`src/rtl/mdu_pkg.sv`:
```
// Shared definitions for the iterative MIPS multiply/divide unit.
// Holds op encodings, FSM states and the default datapath width.
package mdu_pkg;

    localparam int WIDTH = 32;

    typedef enum logic [1:0] {
        OP_MULT  = 2'b00,
        OP_MULTU = 2'b01,
        OP_DIV   = 2'b10,
        OP_DIVU  = 2'b11
    } op_e;

    typedef enum logic [1:0] {
        IDLE = 2'b00,
        CALC = 2'b01,
        FIX  = 2'b10
    } state_e;

endpackage

```
`src/rtl/mdu_if.sv`:
```
// Request/result bundle between the register-file stage and the MDU.
// master drives operands and MTHI/MTLO writes; slave returns status and HI/LO.
interface mdu_if #(
    parameter int WIDTH = mdu_pkg::WIDTH
) ();

    logic             start;
    logic [1:0]       op;
    logic [WIDTH-1:0] data_s;
    logic [WIDTH-1:0] data_t;
    logic             hi_we;
    logic             lo_we;
    logic [WIDTH-1:0] wdata;
    logic             busy;
    logic             done;
    logic [WIDTH-1:0] hi;
    logic [WIDTH-1:0] lo;

    modport master (
        output start, op, data_s, data_t, hi_we, lo_we, wdata,
        input  busy, done, hi, lo
    );

    modport slave (
        input  start, op, data_s, data_t, hi_we, lo_we, wdata,
        output busy, done, hi, lo
    );

endinterface

```
`src/rtl/mdu_div_step.sv`:
```
// One radix-2 restoring-division step: shift in a dividend bit,
// subtract the divisor if it fits, and report the quotient bit.
module mdu_div_step #(
    parameter int WIDTH = 32
) (
    input  logic [WIDTH-1:0] rem_i,
    input  logic             bit_i,
    input  logic [WIDTH-1:0] div_i,
    output logic [WIDTH-1:0] rem_o,
    output logic             q_o
);

    logic [WIDTH:0] trial;

    // rem_i < div_i holds, so the shifted value fits after a failed trial
    assign trial = {rem_i, bit_i} - {1'b0, div_i};
    assign q_o   = ~trial[WIDTH];
    assign rem_o = q_o ? trial[WIDTH-1:0] : {rem_i[WIDTH-2:0], bit_i};

endmodule

```
`src/rtl/mult_div_unit.sv`:
```
// Iterative MIPS MULT/MULTU/DIV/DIVU unit owning the HI/LO registers.
// Define MDU_FAST_MUL_EN for a single-multiply path (IDLE -> FIX).
module mult_div_unit
    import mdu_pkg::*;
#(
    parameter int WIDTH = mdu_pkg::WIDTH,
    parameter int CNT_W = 5
) (
    input logic   clk,
    input logic   rst_n,
    mdu_if.slave  bus
);

`ifdef MDU_FAST_MUL_EN
    localparam bit FAST = 1'b1;
`else
    localparam bit FAST = 1'b0;
`endif

    state_e             state_q, state_d;
    logic [CNT_W-1:0]   cnt_q;
    logic [WIDTH-1:0]   a_q, s_raw_q, hi_q, lo_q;
    logic [2*WIDTH-1:0] acc_q;
    logic               mul_q, neg_lo_q, neg_hi_q, dz_q, done_q;

    logic               mul_in, sgn_in, s_neg, t_neg;
    logic [WIDTH-1:0]   abs_s, abs_t;
    logic               last, fix_hold;

    assign mul_in = (bus.op == OP_MULT) || (bus.op == OP_MULTU);
    assign sgn_in = (bus.op == OP_MULT) || (bus.op == OP_DIV);
    assign s_neg  = sgn_in & bus.data_s[WIDTH-1];
    assign t_neg  = sgn_in & bus.data_t[WIDTH-1];
    assign abs_s  = s_neg ? -bus.data_s : bus.data_s;
    assign abs_t  = t_neg ? -bus.data_t : bus.data_t;

    assign last     = cnt_q == CNT_W'(WIDTH - 1);
    // fast multiply spends one FIX cycle registering the product
    assign fix_hold = FAST && mul_q && (cnt_q == '0);

    logic [WIDTH-1:0]   rem_nx;
    logic               q_nx;
    logic [WIDTH:0]     msum;
    logic [2*WIDTH-1:0] step_nx, prod;
    logic [WIDTH-1:0]   quo, rem, res_hi, res_lo;

    mdu_div_step #(.WIDTH(WIDTH)) u_step (
        .rem_i (acc_q[2*WIDTH-1:WIDTH]),
        .bit_i (acc_q[WIDTH-1]),
        .div_i (a_q),
        .rem_o (rem_nx),
        .q_o   (q_nx)
    );

    assign msum = {1'b0, acc_q[2*WIDTH-1:WIDTH]}
                + (acc_q[0] ? {1'b0, a_q} : '0);

    assign step_nx = mul_q ? {msum, acc_q[WIDTH-1:1]}
                           : {rem_nx, acc_q[WIDTH-2:0], q_nx};

    assign prod = neg_lo_q ? -acc_q : acc_q;
    assign quo  = acc_q[WIDTH-1:0];
    assign rem  = acc_q[2*WIDTH-1:WIDTH];

    always_comb begin
        res_hi = prod[2*WIDTH-1:WIDTH];
        res_lo = prod[WIDTH-1:0];
        if (!mul_q) begin
            if (dz_q) begin
                res_hi = s_raw_q;
                res_lo = '1;
            end else begin
                res_hi = neg_hi_q ? -rem : rem;
                res_lo = neg_lo_q ? -quo : quo;
            end
        end
    end

    always_ff @(posedge clk or negedge rst_n) begin
        if (!rst_n) state_q <= IDLE;
        else        state_q <= state_d;
    end

    always_comb begin
        state_d = state_q;
        unique case (state_q)
            IDLE: if (bus.start) state_d = (FAST && mul_in) ? FIX : CALC;
            CALC: if (last)      state_d = FIX;
            FIX:  state_d = fix_hold ? FIX : IDLE;
            default: state_d = IDLE;
        endcase
    end

    always_ff @(posedge clk or negedge rst_n) begin
        if (!rst_n) begin
            cnt_q    <= '0;
            a_q      <= '0;
            s_raw_q  <= '0;
            acc_q    <= '0;
            hi_q     <= '0;
            lo_q     <= '0;
            mul_q    <= 1'b0;
            neg_lo_q <= 1'b0;
            neg_hi_q <= 1'b0;
            dz_q     <= 1'b0;
            done_q   <= 1'b0;
        end else begin
            done_q <= 1'b0;
            unique case (state_q)
                IDLE: begin
                    if (bus.hi_we) hi_q <= bus.wdata;
                    if (bus.lo_we) lo_q <= bus.wdata;
                    if (bus.start) begin
                        cnt_q    <= '0;
                        a_q      <= abs_t;
                        s_raw_q  <= bus.data_s;
                        acc_q    <= {{WIDTH{1'b0}}, abs_s};
                        mul_q    <= mul_in;
                        neg_lo_q <= s_neg ^ t_neg;
                        neg_hi_q <= s_neg;
                        dz_q     <= bus.data_t == '0;
                    end
                end
                CALC: begin
                    acc_q <= step_nx;
                    cnt_q <= cnt_q + CNT_W'(1);
                end
                FIX: begin
                    if (fix_hold) begin
                        acc_q <= {{WIDTH{1'b0}}, a_q}
                               * {{WIDTH{1'b0}}, acc_q[WIDTH-1:0]};
                        cnt_q <= CNT_W'(1);
                    end else begin
                        hi_q   <= res_hi;
                        lo_q   <= res_lo;
                        done_q <= 1'b1;
                        cnt_q  <= '0;
                    end
                end
                default: ;
            endcase
        end
    end

    assign bus.busy = state_q != IDLE;
    assign bus.done = done_q;
    assign bus.hi   = hi_q;
    assign bus.lo   = lo_q;

endmodule
```
`src/flat_wrapper.sv`:
```
// flat-port wrapper written by rule: the top's interface ports become plain ports
module mult_div_unit_flat import mdu_pkg::*;
#(
    parameter int WIDTH = mdu_pkg::WIDTH,
    parameter int CNT_W = 5
)
  (clk, rst_n, bus_start, bus_op, bus_data_s, bus_data_t, bus_hi_we, bus_lo_we, bus_wdata, bus_busy, bus_done, bus_hi, bus_lo);
  mdu_if #(.WIDTH(WIDTH)) bus_i ();
  input logic clk;
  input logic rst_n;
  input wire logic [$bits(bus_i.start)-1:0] bus_start;
  input wire logic [$bits(bus_i.op)-1:0] bus_op;
  input wire logic [$bits(bus_i.data_s)-1:0] bus_data_s;
  input wire logic [$bits(bus_i.data_t)-1:0] bus_data_t;
  input wire logic [$bits(bus_i.hi_we)-1:0] bus_hi_we;
  input wire logic [$bits(bus_i.lo_we)-1:0] bus_lo_we;
  input wire logic [$bits(bus_i.wdata)-1:0] bus_wdata;
  output wire logic [$bits(bus_i.busy)-1:0] bus_busy;
  output wire logic [$bits(bus_i.done)-1:0] bus_done;
  output wire logic [$bits(bus_i.hi)-1:0] bus_hi;
  output wire logic [$bits(bus_i.lo)-1:0] bus_lo;
  assign bus_i.start = bus_start;
  assign bus_i.op = bus_op;
  assign bus_i.data_s = bus_data_s;
  assign bus_i.data_t = bus_data_t;
  assign bus_i.hi_we = bus_hi_we;
  assign bus_i.lo_we = bus_lo_we;
  assign bus_i.wdata = bus_wdata;
  assign bus_busy = bus_i.busy;
  assign bus_done = bus_i.done;
  assign bus_hi = bus_i.hi;
  assign bus_lo = bus_i.lo;
  mult_div_unit #(.WIDTH(WIDTH), .CNT_W(CNT_W)) u_core (.clk(clk), .rst_n(rst_n), .bus(bus_i));
endmodule
```
`config.mk`:
```
export PLATFORM = asap7
export DESIGN_NAME = mult_div_unit_flat
export DESIGN_NICKNAME = d
export VERILOG_FILES = /design/src/rtl/mdu_pkg.sv /design/src/rtl/mdu_if.sv /design/src/rtl/mdu_div_step.sv /design/src/rtl/mult_div_unit.sv /design/src/flat_wrapper.sv
export SDC_FILE = /design/constraint.sdc
export NUM_CORES = 1
export LEC_CHECK = 0
export BUFFER_PORTS_ARGS = -buffer_cell BUFx2_ASAP7_75t_R
export CORE_MARGIN = 1
export CORE_UTILIZATION = 57
export CORNER = WC
export CTS_CLUSTER_DIAMETER = 25
export CTS_CLUSTER_SIZE = 30
export DETAILED_ROUTE_END_ITERATION = 8
export GPL_ROUTABILITY_DRIVEN = 0
export HOLD_SLACK_MARGIN = 6.0
export PLACE_DENSITY = 0.83
export RECOVER_POWER = 100
export SYNTH_ARGS = -nofsm -noshare
export SYNTH_HDL_FRONTEND = slang
export SYNTH_SLANG_ARGS = --single-unit
```
`constraint.sdc`:
```
# times in ps, capacitances in fF
create_clock -name clk -period 1243 [get_ports clk]
set_input_delay 248.6 -clock clk [delete_from_list [all_inputs] [get_ports clk]]
set_output_delay 248.6 -clock clk [all_outputs]
set_load 1 [all_outputs]
```
# After elaboration in Yosys (flattened, before gate mapping)
# Index checks and enable logic that the tools add are counted.
# Widths: inputs -> output; s select.
word_totals:
  ff_bits: 204
  latch_bits: 0
  ram_bits: 0
  romBits: 0
  inputBits: 103
  elab_cells: 72
  mem_count: 0
op_classes:
  addsub: 8
  n_mul: 0
  div_mod_pow: 0
  n_lt_le_gt_ge: 0
  eq_ne: 9
  n_shift: 0
  mux: 24
  bitwise: 4
  n_reduce_logical: 15
op_table:
  columns: ["op", "n"]
  rows:
  - ["$mux 32", 12]
  - ["$mux 64", 3]
  - ["$neg 32->32", 4]
  - ["$pmux 32 s2", 2]
  - ["$pmux 64 s2", 1]
  - ["$neg 64->64", 1]
  - ["$add 32x33->33", 1]
  - ["$sub 33x32->33", 1]
  - ["$logic_not 32->1", 1]
  - ["$pmux 5 s3", 1]
  - ["$reduce_and 2->1", 6]
  - ["$ne 2x2->1 const B", 3]
  - ["$reduce_bool 2->1", 3]
  - ["$add 5x1->5 const B", 1]
  - ["$eq 5x5->1 const B", 1]
  - ["$mux 5", 1]
  - ["$eq 2x1->1 const B", 2]
  - ["$eq 2x2->1 const B", 2]
  - ["$logic_not 2->1", 2]
  - ["$mux 2", 2]
  - ["$pmux 2 s2", 1]
  - ["$reduce_bool 3->1", 1]
  - ["$and 1x1->1", 2]
  - ["$logic_or 1x1->1", 2]
  - ["other kinds (4)", 4]

# Depth between registers and ports, before layout
# Gate-level depths: netlist of run 1.
depth:
  word_depth: 6
  mapped_depth: 18
  mapped_depth_nobuf: 12

# Modules after synthesis
# From an unflattened synthesis of run 1, not the netlist that was laid out.
hier_totals:
  hier_cells: 2424
  hier_area_um2: 305.334
by_module_without_submodules:
  columns: ["module", "instances", "cells_each", "area_each_um2", "seq_area_each_um2"]
  rows:
  - ["mult_div_unit", 1, 1971, 255.646, 77.332]
  - ["mdu_div_step", 1, 453, 49.689, 0.000]

# Least setup slack after synthesis of run 1
# Ideal clock, no wire load.
synth_path:
  path_kind: "register to register"
  from: "reg u_core.acc_q[0]"
  to: "reg u_core.acc_q[61]"
  arrival_ps: 887.5
  t_required_ps: 1207.2
  slack_ps: 319.7
  path_stages_with_launch: 19
  period_less_slack_ps: 923.3
  path_cell_list: "DFFASRHQNx1 -> BUFx2 -> BUFx2 -> BUFx2 -> BUFx2 -> BUFx2 -> BUFx2 -> OR2x2 -> FAx1 -> INVx1 -> OR4x1 -> OA21x2 -> AO21x1 -> AO211x2 -> AND2x2 -> AO21x1 -> OA211x2 -> XNOR2x2 -> AO221x1"
synth_between:
  elab_chain_cells: 4
synth_rtl:
  columns: ["element", "line", "source"]
  rows:
  - ["start: declaration", "mult_div_unit.sv:23", "logic [2*WIDTH-1:0] acc_q;"]
  - ["start signal: assignment", "mult_div_unit.sv:117", "acc_q <= {{WIDTH{1'b0}}, abs_s};"]
  - ["start signal: assignment", "mult_div_unit.sv:125", "acc_q <= step_nx;"]
  - ["start signal: assignment", "mult_div_unit.sv:130", "acc_q <= {{WIDTH{1'b0}}, a_q}"]
  - ["$mux 32", "mult_div_unit.sv:56", "+ (acc_q[0] ? {1'b0, a_q} : '0);"]
  - ["$add 32x33->33", "mult_div_unit.sv:56", null]
  - ["$mux 64", "mult_div_unit.sv:58", "assign step_nx = mul_q ? {msum, acc_q[WIDTH-1:1]}"]
  - ["$pmux 64 s2", "mult_div_unit.sv:109", "unique case (state_q)"]
# No other way between the ends.
# A chain may end at the register's enable or synchronous reset.

# Worst setup path in the final report of run 1
layout_path:
  from: "reg u_core.acc_q[39]"
  to: "reg u_core.acc_q[59]"
layout_between:
  elab_chain_cells: 4
  elab_cells_between_ends: 5
layout_rtl:
  columns: ["element", "line", "source"]
  rows:
  - ["$sub 33x32->33", "mdu_div_step.sv:16", "assign trial = {rem_i, bit_i} - {1'b0, div_i};"]
  - ["$mux 32", "mdu_div_step.sv:18", "assign rem_o = q_o ? trial[WIDTH-1:0] : {rem_i[WIDTH-2:0], bit_i};"]
  - ["$mux 64 (*)", "mult_div_unit.sv:58", null]
  - ["$pmux 64 s2 (*)", "mult_div_unit.sv:109", null]
# Mark *: on every way between the ends. The rest lies on a longest branch, timed or not.

==> results of run 1 <==
==> synthesized netlist by cell type (86+ instances only) <==
cell,n
OA21x2,151
AND2x2,168
OR3x1,94
INVx1,162
AO21x1,258
NAND2x1,86
XNOR2x2,246
NOR2x1,135
AND3x1,90
OR2x2,89
BUFx2,201
DFFASRHQNx1,204
==> layout make-up <==
cell class / instances / area, sq um / area share
multi-input combinational: 1821 / 201 / 0.634
sequential: 204 / 77.3 / 0.244
timing repair buffer: 201 / 14.8 / 0.0466
tie: 204 / 8.92 / 0.0281
inverter: 162 / 7.13 / 0.0225
tap: 168 / 4.90 / 0.0154
clock buffer: 10 / 2.77 / 0.00873
clock inverter: 2 / 0.481 / 0.00152
==> layer usage <==
metal / wire length, um / global-route usage / vias up
M7: 0 / 0 / -
M6: 0 / 0 / 0
M5: 213 / 0.0256 / 0
M4: 1260 / 0.0388 / 187
M3: 3740 / 0.295 / 2251
M2: 2420 / 0.338 / 13100
M1: - / - / 8558
==> worst register-to-register path: stages, from the launching register on <==
cell	delay, ps
DFFASRHQNx1	181
INVx1	94
AND2x2	57
MAJx2	41
AO221x1	50
AO21x1	52
AO21x1	46
AO221x1	188
BUFx2	149
NOR3x1	66
OR5x1	77
AO21x1	33
==> cell families (layout without fill, tap and decap cells) <==
family	count (synthesis)	after routing	synth area share
buffers and inverters	363	375	0.0724
other	1	204	0.000146
DFF	204	204	0.258
and+or+nand+nor	765	765	0.231
adders and majority gates	32	32	0.0145
AOI/OAI and AO/OA	745	745	0.275
xor gates and xnor gates	279	279	0.149
==> report_power, final <==
group	total (mW)	switching, mW	leakage [nW]	internal, mW
Combinational	1.31	0.563	2580	0.739
Clock	0.0904	0.0520	65.1	0.0384
Sequential	0.408	0.134	515	0.273
==> stage by stage <==
step / instances / hold slack (ps) / total power [mW] / utilization
floorplan: 2592 / 79.6 / 1.54 / -
global placement: 2760 / 83.7 / 1.68 / 0.606
detailed placement: 2760 / 83.6 / 1.69 / 0.606
CTS: 2772 / 83.1 / 1.78 / 0.612
global route: 2772 / 86.1 / 1.86 / 0.611
finish: 2772 / 83.1 / 1.80 / 0.611
==> registers in the layout, summed over array words and instances, names as in the netlist, 2 cells and up <==
name	cells
u_core.a_q	32
u_core.acc_q	64
u_core.bus.hi	32
u_core.bus.lo	32
u_core.cnt_q	5
u_core.s_raw_q	32
u_core.state_q	2
==> worst max path at each step <==
| stage | from | to | slack, ps | cells past startpoint |
|---|---|---|---|---|
| floorplan | u_core.acc_q[0] | u_core.acc_q[61] | 320 | 18 |
| global placement | bus_data_t[0] | u_core.a_q[30] | 257 | 11 |
| detailed placement | bus_data_t[0] | u_core.a_q[30] | 251 | 11 |
| CTS | u_core.acc_q[39] | u_core.acc_q[59] | 324 | 11 |
| global route | u_core.acc_q[39] | u_core.acc_q[60] | 180 | 11 |
| finish | u_core.acc_q[39] | u_core.acc_q[59] | 197 | 11 |
==> run_results.csv, run 1 <==
group,metric,value,unit
status,status,"finished with violations",
status,violations,"slew limit",
critical_path,critPathMostFrequentCell,"AO21x1",
critical_path,cpLargestDelayFamily,"compound AO/OA/AOI/OAI gates",
hold_path,hold_path.class,"flop to flop",
timing,hold_violations,0,
critical_path,reg2regPathDepth,11,
grt,grt_use_total,0.143,
synthesis,syn_area_per_cell,0.126,sq um
clock_network,tritoncts,"done",
timing,slew_headroom,-0.877,
floorplan,dieHeight,24.9,um
route,drc,0,
synthesis,synth_area,300,sq um
layout,antenna_cells,0,
route,drt_iter0_markers,707,
timing,fin_ws,197,ps
critical_path,r2r-end,"u_core.acc_q[59]",
timing,fin_skew,15.6,ps
placement,portBuffers,168,
timing,rsz0062_at_grt,"false",
critical_path,worstSetupPathType,"flop to flop",
clock_network,cts_sinks,204,
synthesis,yosysWarnings,1,
clock_network,ctsHtreeMaxLevel,1,
layout,nets,2709,
route,drtPass1Iterations,4,
floorplan,die_w,24.9,um
layout,final_common_cell,"AO21x1",
placement,place_hpwl,5.79,mm
floorplan,ioPinCount,169,
synthesis,synthArstFlopShare,1.00,
critical_path,r2r_slack,197,ps
timing,finalSetupTns,0,ps
synthesis,synth_cell_types,41,
clock_network,post_cts_resize_count,0,
timing,min_period,1046,ps
route,wl,7.63,mm
power_and_ir_drop,peakVddDrop,0.00179,V
clock_network,postCtsSetupRepairBufs,0,
timing,max_clock_freq,956,MHz
synthesis,syn_inst,2389,
layout,drive_gt1_frac,0.405,
layout,layout_common_cells,"258 x AO21x1, 246 x XNOR2x2, 204 x DFFASRHQNx1, 204 x TIEHIx1, 196 x BUFx2",
critical_path,cp_data_arrival_time,1149,ps
timing,slew_violations,349,
clock_network,cts_made_buffers,10,
clock_network,clock_path_buffers,3,
clock_network,holdBufCountCts,0,
layout,syn2layout_area_growth,5.73,%
critical_path,worst_r2r_startpoint,"u_core.acc_q[39]",
synthesis,netlist_top_cells_area,"DFFASRHQNx1 26%, XNOR2x2 13%, AO21x1 7.5%",
hold_path,hp-start,"u_core.bus.hi[3]",
layout,post-route-cell-area,317,sq um
clock_network,clk_pin_slew,28,ps
floorplan,initial_utilization,0.578,
hold_path,min_to,"u_core.bus.hi[3]",
synthesis,seq_area_frac_synth,0.258,
power_and_ir_drop,static-leakage-power,3160,nW
synthesis,synth_top_area_share,0.258,
timing,finalCritPeriodShare,0.841,
floorplan,num_rows,84,
timing,tightestPinTransition,601,ps
job,maxCapViolCount,0,
route,ant_nets,0,
synthesis,ys_ff_latch,204,
placement,placed_area,314,sq um
route,viasPerCell,8.70,
clock_network,clk_latency,120,ps
route,wl_per_cell,2.75,um
grt,grt_pass1_wl,11.5,mm
synthesis,synth_largest_area_cell,"DFFASRHQNx1",
route,routed-via-count,24100,
critical_path,cp_num_buf_inv,2,
critical_path,path_max_fanout,28,
placement,post-place-ws,251,ps
layout,fillers,2633,
power_and_ir_drop,power_density,5680,nW/um^2
critical_path,crit_path_top_delay_cell,"AO221x1",
floorplan,die_area,622,sq um
critical_path,cp.required,1346,ps
synthesis,synth_flop_cell,"DFFASRHQNx1",
critical_path,crit_chain,"INVx1 > AND2x2 > MAJx2 > AO221x1 > AO21x1 > AO21x1 > AO221x1 > BUFx2 > NOR3x1 > OR5x1 > AO21x1",
hold_path,whs_path_depth,1,
grt,gr-total-overflow,0,
critical_path,crit_path_end_kind,"flop",
clock_network,root_buffer,"BUFx8",
timing,setup_viol_count_final,0,
critical_path,cp-start-kind,"flop",
floorplan,core,519,sq um
grt,grt_pass1_vias,21000,
critical_path,cpPeakStageDelay,188,ps
grt,grt_max_degree,84,
Note: power is estimated with default switching activity, not from simulation.
==> inputs of run 2 (changes only) <==
--- a/config.mk
+++ b/config.mk
@@ -5,6 +5,7 @@
 export SDC_FILE = /design/constraint.sdc
 export NUM_CORES = 1
 export LEC_CHECK = 0
+export ABC_AREA = 1
 export BUFFER_PORTS_ARGS = -buffer_cell BUFx2_ASAP7_75t_R
 export CORE_MARGIN = 1
 export CORE_UTILIZATION = 57
@@ -14,7 +15,7 @@
 export DETAILED_ROUTE_END_ITERATION = 8
 export GPL_ROUTABILITY_DRIVEN = 0
 export HOLD_SLACK_MARGIN = 6.0
-export PLACE_DENSITY = 0.83
+export PLACE_DENSITY = 0.85
 export RECOVER_POWER = 100
 export SYNTH_ARGS = -nofsm -noshare
 export SYNTH_HDL_FRONTEND = slang
==> constraint.sdc (replaced) <==
# times in ps, capacitances in fF
create_clock -name clk -period 860 [get_ports clk]
set_input_delay 172 -clock clk [delete_from_list [all_inputs] [get_ports clk]]
set_output_delay 172 -clock clk [all_outputs]
set_load 1 [all_outputs]
==> run 2 against run 1 <==
Net effect:
- the run still ends with slew limit unresolved
- sequential power up 27%
- critical path depth up 4
- wire length is 20% higher
- core utilization increased by 0.22 points
- synthesized cell count increased by 26%
- critical path type unchanged
- largest power group unchanged
==> run_results.csv, run 2 <==
group,metric,value,unit
critical_path,cpPeakStageDelay,157,ps
critical_path,crit_path_top_delay_cell,"DFFASRHQNx1",
layout,largest_reg_flops,64,
grt,grt_use_total,0.152,
floorplan,die_area,710,sq um
clock_network,cts_made_buffers,10,
critical_path,cpLargestDelayFamily,"simple AND/OR/NAND/NOR gates",
route,drtPass1Iterations,4,
job,maxCapViolCount,0,
route,wl,9.17,mm
synthesis,synth_largest_area_cell,"DFFASRHQNx1",
synthesis,synth_area,346,sq um
layout,utilization,0.614,
critical_path,cp_num_buf_inv,3,
critical_path,crit_path_end_kind,"flop",
clock_network,ctsHtreeMaxLevel,1,
layout,final_common_cell,"INVx1",
floorplan,num_rows,90,
clock_network,holdBufCountCts,0,
placement,portBuffers,168,
hold_path,hold_path.class,"flop to flop",
timing,rsz0062_at_grt,"false",
floorplan,ioPinCount,169,
clock_network,clk_latency,116,ps
layout,largest-register,"u_core.acc_q",
timing,setup_viol_count_final,0,
critical_path,worstSetupPathType,"flop to flop",
layout,antenna_cells,0,
synthesis,synthArstFlopShare,1.00,
critical_path,path_max_fanout,15,
timing,finalSetupTns,0,ps
clock_network,root_buffer,"BUFx8",
layout,syn2layout_area_growth,5.87,%
grt,grt_max_degree,87,
timing,finalCritPeriodShare,0.913,
synthesis,synth_top_area_share,0.224,
synthesis,ys_ff_latch,204,
layout,layout_common_cells,"366 x INVx1, 343 x NAND2x1, 329 x NOR2x1",
layout,drive_gt1_frac,0.235,
timing,slew_headroom,-0.997,
route,ant_nets,0,
placement,placed_area,363,sq um
critical_path,critPathMostFrequentCell,"NAND2x2",
synthesis,synth_flop_cell,"DFFASRHQNx1",
clock_network,postCtsSetupRepairBufs,0,
layout,nets,3410,
synthesis,syn_area_per_cell,0.115,sq um
timing,min_period,785,ps
status,violations,"slew limit",
clock_network,clock_path_buffers,3,
timing,slew_violations,404,
synthesis,synth_most_common_cell,"INVx1",
timing,hold_violations,0,
clock_network,post_cts_resize_count,0,
floorplan,dieHeight,26.6,um
critical_path,cp-start-kind,"flop",
grt,grt_pass1_vias,24000,
route,wl_per_cell,2.63,um
clock_network,clk_pin_slew,32,ps
timing,hold_ws,82.7,ps
layout,post-route-cell-area,366,sq um
floorplan,die_w,26.6,um
synthesis,syn_inst,3021,
placement,place_hpwl,7.45,mm
floorplan,core,597,sq um
synthesis,yosysWarnings,1,
power_and_ir_drop,static-leakage-power,3580,nW
critical_path,cp.required,938,ps
timing,tightestPinTransition,639,ps
synthesis,netlist_top_cells_area,"DFFASRHQNx1 22%, NAND2x1 8.6%, OAI21x1 8.4%",
timing,fin_skew,9.60,ps
route,drt_iter0_markers,651,
clock_network,tritoncts,"done",
power_and_ir_drop,peakVddDrop,0.00291,V
route,routed-via-count,27800,
clock_network,cts_sinks,204,
synthesis,synth_cell_types,43,
synthesis,ys_top_cells_by_count,"372 x INVx1, 341 x NAND2x1, 329 x NOR2x1, 302 x AO21x1, 249 x OAI21x1",
status,status,"finished with violations",
route,drc,0,
synthesis,seq_area_frac_synth,0.224,
grt,gr-total-overflow,0,
floorplan,initial_utilization,0.580,
critical_path,crit_chain,"INVx8 > NAND2x2 > NAND2x2 > NOR2x2 > NAND2x2 > INVx1 > NAND2x1 > NOR2x1 > OAI21x1 > NAND3x1 > NAND2x1 > BUFx6f > AOI21x1 > OA21x2 > OAI21x1",
power_and_ir_drop,power_density,7350,nW/um^2
critical_path,cp_data_arrival_time,864,ps
grt,grt_pass1_wl,13.6,mm
layout,fillers,3245,
timing,max_clock_freq,1270,MHz
route,viasPerCell,7.98,
[run 2: cell families after synthesis]
logic type,Yosys count,share of synthesized area
adders and majority gates,5,0.00232
AOI/OAI and AO/OA,994,0.310
buffers and inverters,550,0.0920
DFF,204,0.224
other,1,0.000126
xor gates and xnor gates,166,0.0772
and+or+nand+nor,1101,0.295
[run 2: area by class of cell]
class,instances,area [sq um],share of cell area
multi-input combinational,2266,237,0.646
sequential,204,77.3,0.211
timing repair buffer,235,17.5,0.0477
inverter,384,17.2,0.0470
tie,204,8.92,0.0244
tap,180,5.25,0.0143
clock buffer,13,3.50,0.00955
[run 2: final timing paths]
check | cells past startpoint | to | startpoint | slack, ps
worst max-delay path | 15 | u_core.acc_q[33] | u_core.acc_q[57] | 75
worst min-delay path | 1 | u_core.bus.lo[31] | u_core.bus.lo[31] | 83
worst max register to register | 15 | u_core.acc_q[33] | u_core.acc_q[57] | 75
worst min register to register | 1 | u_core.bus.lo[31] | u_core.bus.lo[31] | 83
max in group asynchronous | 2 | u_core.acc_q[42] | rst_n | 237
min in group asynchronous | 1 | u_core.bus.lo[11] | rst_n | 193
[run 2: where the power goes]
group	internal, mW	leakage [nW]	total (mW)	switching, mW
logic	0.872	3030	2.03	1.16
clock network	0.0673	75.0	0.142	0.0743
registers	0.371	473	0.518	0.147
[run 2: per-stage QoR]
stage / cells / setup slack [ps] / total power [mW]
floorplan: 3224 / 215 / 2.23
global placement: 3473 / 140 / 2.49
detailed placement: 3473 / 133 / 2.51
CTS: 3486 / 129 / 2.65
global route: 3486 / 57.6 / 2.77
finish: 3486 / 74.6 / 2.69
[run 2: metal layers]
layer	track usage	part of all wire	vias to the layer above	routed length [um]
M7	0	0	-	0
M6	0	0.0011	0	10
M5	0.0165	0.020	10	185
M4	0.0530	0.18	193	1680
M3	0.302	0.47	2524	4290
M2	0.373	0.33	14900	2990
M1	-	-	10200	-
==> inputs of run 3 (changes only) <==
--- a/config.mk
+++ b/config.mk
@@ -7,16 +7,19 @@
 export LEC_CHECK = 0
 export ABC_AREA = 1
 export BUFFER_PORTS_ARGS = -buffer_cell BUFx2_ASAP7_75t_R
+export CELL_PAD_IN_SITES_DETAIL_PLACEMENT = 0
+export CELL_PAD_IN_SITES_GLOBAL_PLACEMENT = 2
 export CORE_MARGIN = 1
-export CORE_UTILIZATION = 57
+export CORE_UTILIZATION = 36
 export CORNER = WC
 export CTS_CLUSTER_DIAMETER = 25
 export CTS_CLUSTER_SIZE = 30
 export DETAILED_ROUTE_END_ITERATION = 8
 export GPL_ROUTABILITY_DRIVEN = 0
 export HOLD_SLACK_MARGIN = 6.0
-export PLACE_DENSITY = 0.85
+export PLACE_DENSITY = 0.84
 export RECOVER_POWER = 100
+export SLEW_MARGIN = 20
 export SYNTH_ARGS = -nofsm -noshare
 export SYNTH_HDL_FRONTEND = slang
 export SYNTH_SLANG_ARGS = --single-unit
==> run 3 against run 2 <==
Net effect:
- the run still ends with slew limit unresolved
- setup slack improved by 1.7 ps
- core utilization decreased by 22 points
- sequential share of layout area down 0.30 points
- maximum frequency up 0.22%
- total power is 1.0% higher
- hold slack worse by 0.29 ps
- count of clock-buffer cells in the layout down 1
- cell area grew 1.4%
- largest power group unchanged
==> run_results.csv, run 3 (synthesis results as in run 2) <==
group,metric,value,unit
power_and_ir_drop,peakVddDrop,0.00300,V
layout,multiInputGateArea,237,sq um
clock_network,holdBufCountCts,0,
timing,hold_violations,0,
route,drt-m2-wl,4.45,mm
floorplan,core,952,sq um
critical_path,r2r-end,"u_core.acc_q[39]",
clock_network,root_buffer,"BUFx8",
clock_network,post_cts_resize_count,0,
critical_path,worst_r2r_startpoint,"u_core.a_q[0]",
clock_network,clk_pin_slew,30,ps
critical_path,path_depth,4,
grt,gr-total-overflow,0,
status,status,"finished with violations",
floorplan,dieHeight,33.0,um
route,viasPerCell,7.74,
critical_path,cpLargestDelayFamily,"buffers and inverters",
critical_path,crit_chain,"BUFx2 > AND2x2 > INVx1 > BUFx2",
critical_path,reg2regPathDepth,12,
clock_network,ctsHtreeMaxLevel,1,
floorplan,die_w,33.0,um
critical_path,cp-endpoint,"bus_busy",
clock_network,postCtsSetupRepairBufs,0,
grt,grt_max_degree,69,
layout,largest_reg_flops,64,
route,drtPass1Iterations,6,
floorplan,ioPinCount,169,
timing,setup_viol_count_final,0,
timing,min_period,784,ps
grt,grt_pass1_wl,15.2,mm
critical_path,cp_data_arrival_time,612,ps
grt,grt_pass1_vias,23800,
layout,layout.cells.non_filler,3614,
job,maxCapViolCount,0,
layout,largest-register,"u_core.acc_q",
layout,final_common_cell,"INVx1",
critical_path,worstSetupPathType,"flop to output pin",
route,ant_nets,0,
clock_network,clock_path_buffers,3,
floorplan,die_area,1090,sq um
timing,max_clock_freq,1280,MHz
critical_path,cp-start-kind,"flop",
route,wl_m4,1.10,mm
critical_path,cp.required,688,ps
critical_path,cpPeakStageDelay,173,ps
route,routed-via-count,28000,
clock_network,cts_made_buffers,10,
timing,fin_skew,10.2,ps
layout,drive_gt1_frac,0.240,
layout,layout.area.seq,77.3,sq um
layout,syn2layout_area_growth,7.39,%
floorplan,num_rows,114,
placement,portBuffers,168,
route,drc,0,
placement,place_hpwl,8.72,mm
timing,finalCritPeriodShare,0.911,
floorplan,initial_utilization,0.363,
critical_path,r2r_slack,78,ps
clock_network,clk_latency,117,ps
grt,grt_use_total,0.115,
timing,tightestPinTransition,496,ps
timing,slew_violations,223,
power_and_ir_drop,power_density,7310,nW/um^2
timing,finalSetupTns,0,ps
critical_path,startpoint,"u_core.state_q[0]",
status,violations,"slew limit",
critical_path,cp_num_buf_inv,3,
clock_network,tritoncts,"done",
hold_path,hold_path.class,"flop to flop",
critical_path,crit_path_end_kind,"output pin",
route,wl_per_cell,2.96,um
route,wl,10.7,mm
route,dr_wl_m3,4.98,mm
route,drt_iter0_markers,523,
timing,slew_headroom,-0.549,
clock_network,cts_sinks,204,
layout,nets,3432,
critical_path,path_max_fanout,28,
layout,antenna_cells,0,
layout,layout_common_cells,"367 x INVx1, 343 x NAND2x1, 329 x NOR2x1",
timing,rsz0062_at_grt,"false",
layout,fillers,5170,
critical_path,critPathMostFrequentCell,"BUFx2",
critical_path,crit_path_top_delay_cell,"INVx1",
placement,dpl.cell_count,3594,
power_and_ir_drop,static-leakage-power,3620,nW
## run 3: how the worst min path moves through the flow
stage / from / end / cells past startpoint
2_1_floorplan: u_core.bus.lo[10] / u_core.bus.lo[10] / 1
3_3_place_gp: u_core.bus.lo[10] / u_core.bus.lo[10] / 1
3_5_place_dp: u_core.bus.lo[11] / u_core.bus.lo[11] / 1
4_1_cts: rst_n / u_core.bus.lo[10] / 1
5_1_grt: bus_data_s[2] / u_core.s_raw_q[2] / 2
6_report: u_core.bus.lo[22] / u_core.bus.lo[22] / 1
## run 3: final cells by class
| cell class | instances | share of cell area |
|---|---|---|
| Clock buffer | 12 | 0.00851 |
| Clock inverter | 1 | 0.000235 |
| Tap cell | 286 | 0.0224 |
| Timing Repair Buffer | 257 | 0.0536 |
| Multi-Input combinational cell | 2266 | 0.637 |
| Inverter | 384 | 0.0463 |
| Tie cell | 204 | 0.0240 |
| Sequential cell | 204 | 0.208 |
## run 3: power by group
| group | total (mW) | switching [mW] | internal (mW) |
|---|---|---|---|
| registers | 0.521 | 0.150 | 0.371 |
| logic | 2.06 | 1.18 | 0.870 |
| clock network | 0.139 | 0.0774 | 0.0611 |
## run 3: metrics by stage
step	instance area (sq um)	hold WS, ps	power (mW)	utilization	worst slack, ps
after global placement	367	82.5	2.56	0.386	128
after floorplan	355	79.1	2.23	-	215
after CTS	371	71.3	2.70	0.390	116
after detailed placement	368	82.5	2.56	0.386	122
final	372	82.4	2.72	0.390	76.3
after global routing	372	81.4	2.82	0.390	48.3
## run 3: routing by layer
layer / track usage / part of all wire
M7: 0 / 0
M6: 0 / 0
M5: 0.0107 / 0.017
M4: 0.0292 / 0.10
M3: 0.224 / 0.46
M2: 0.298 / 0.42
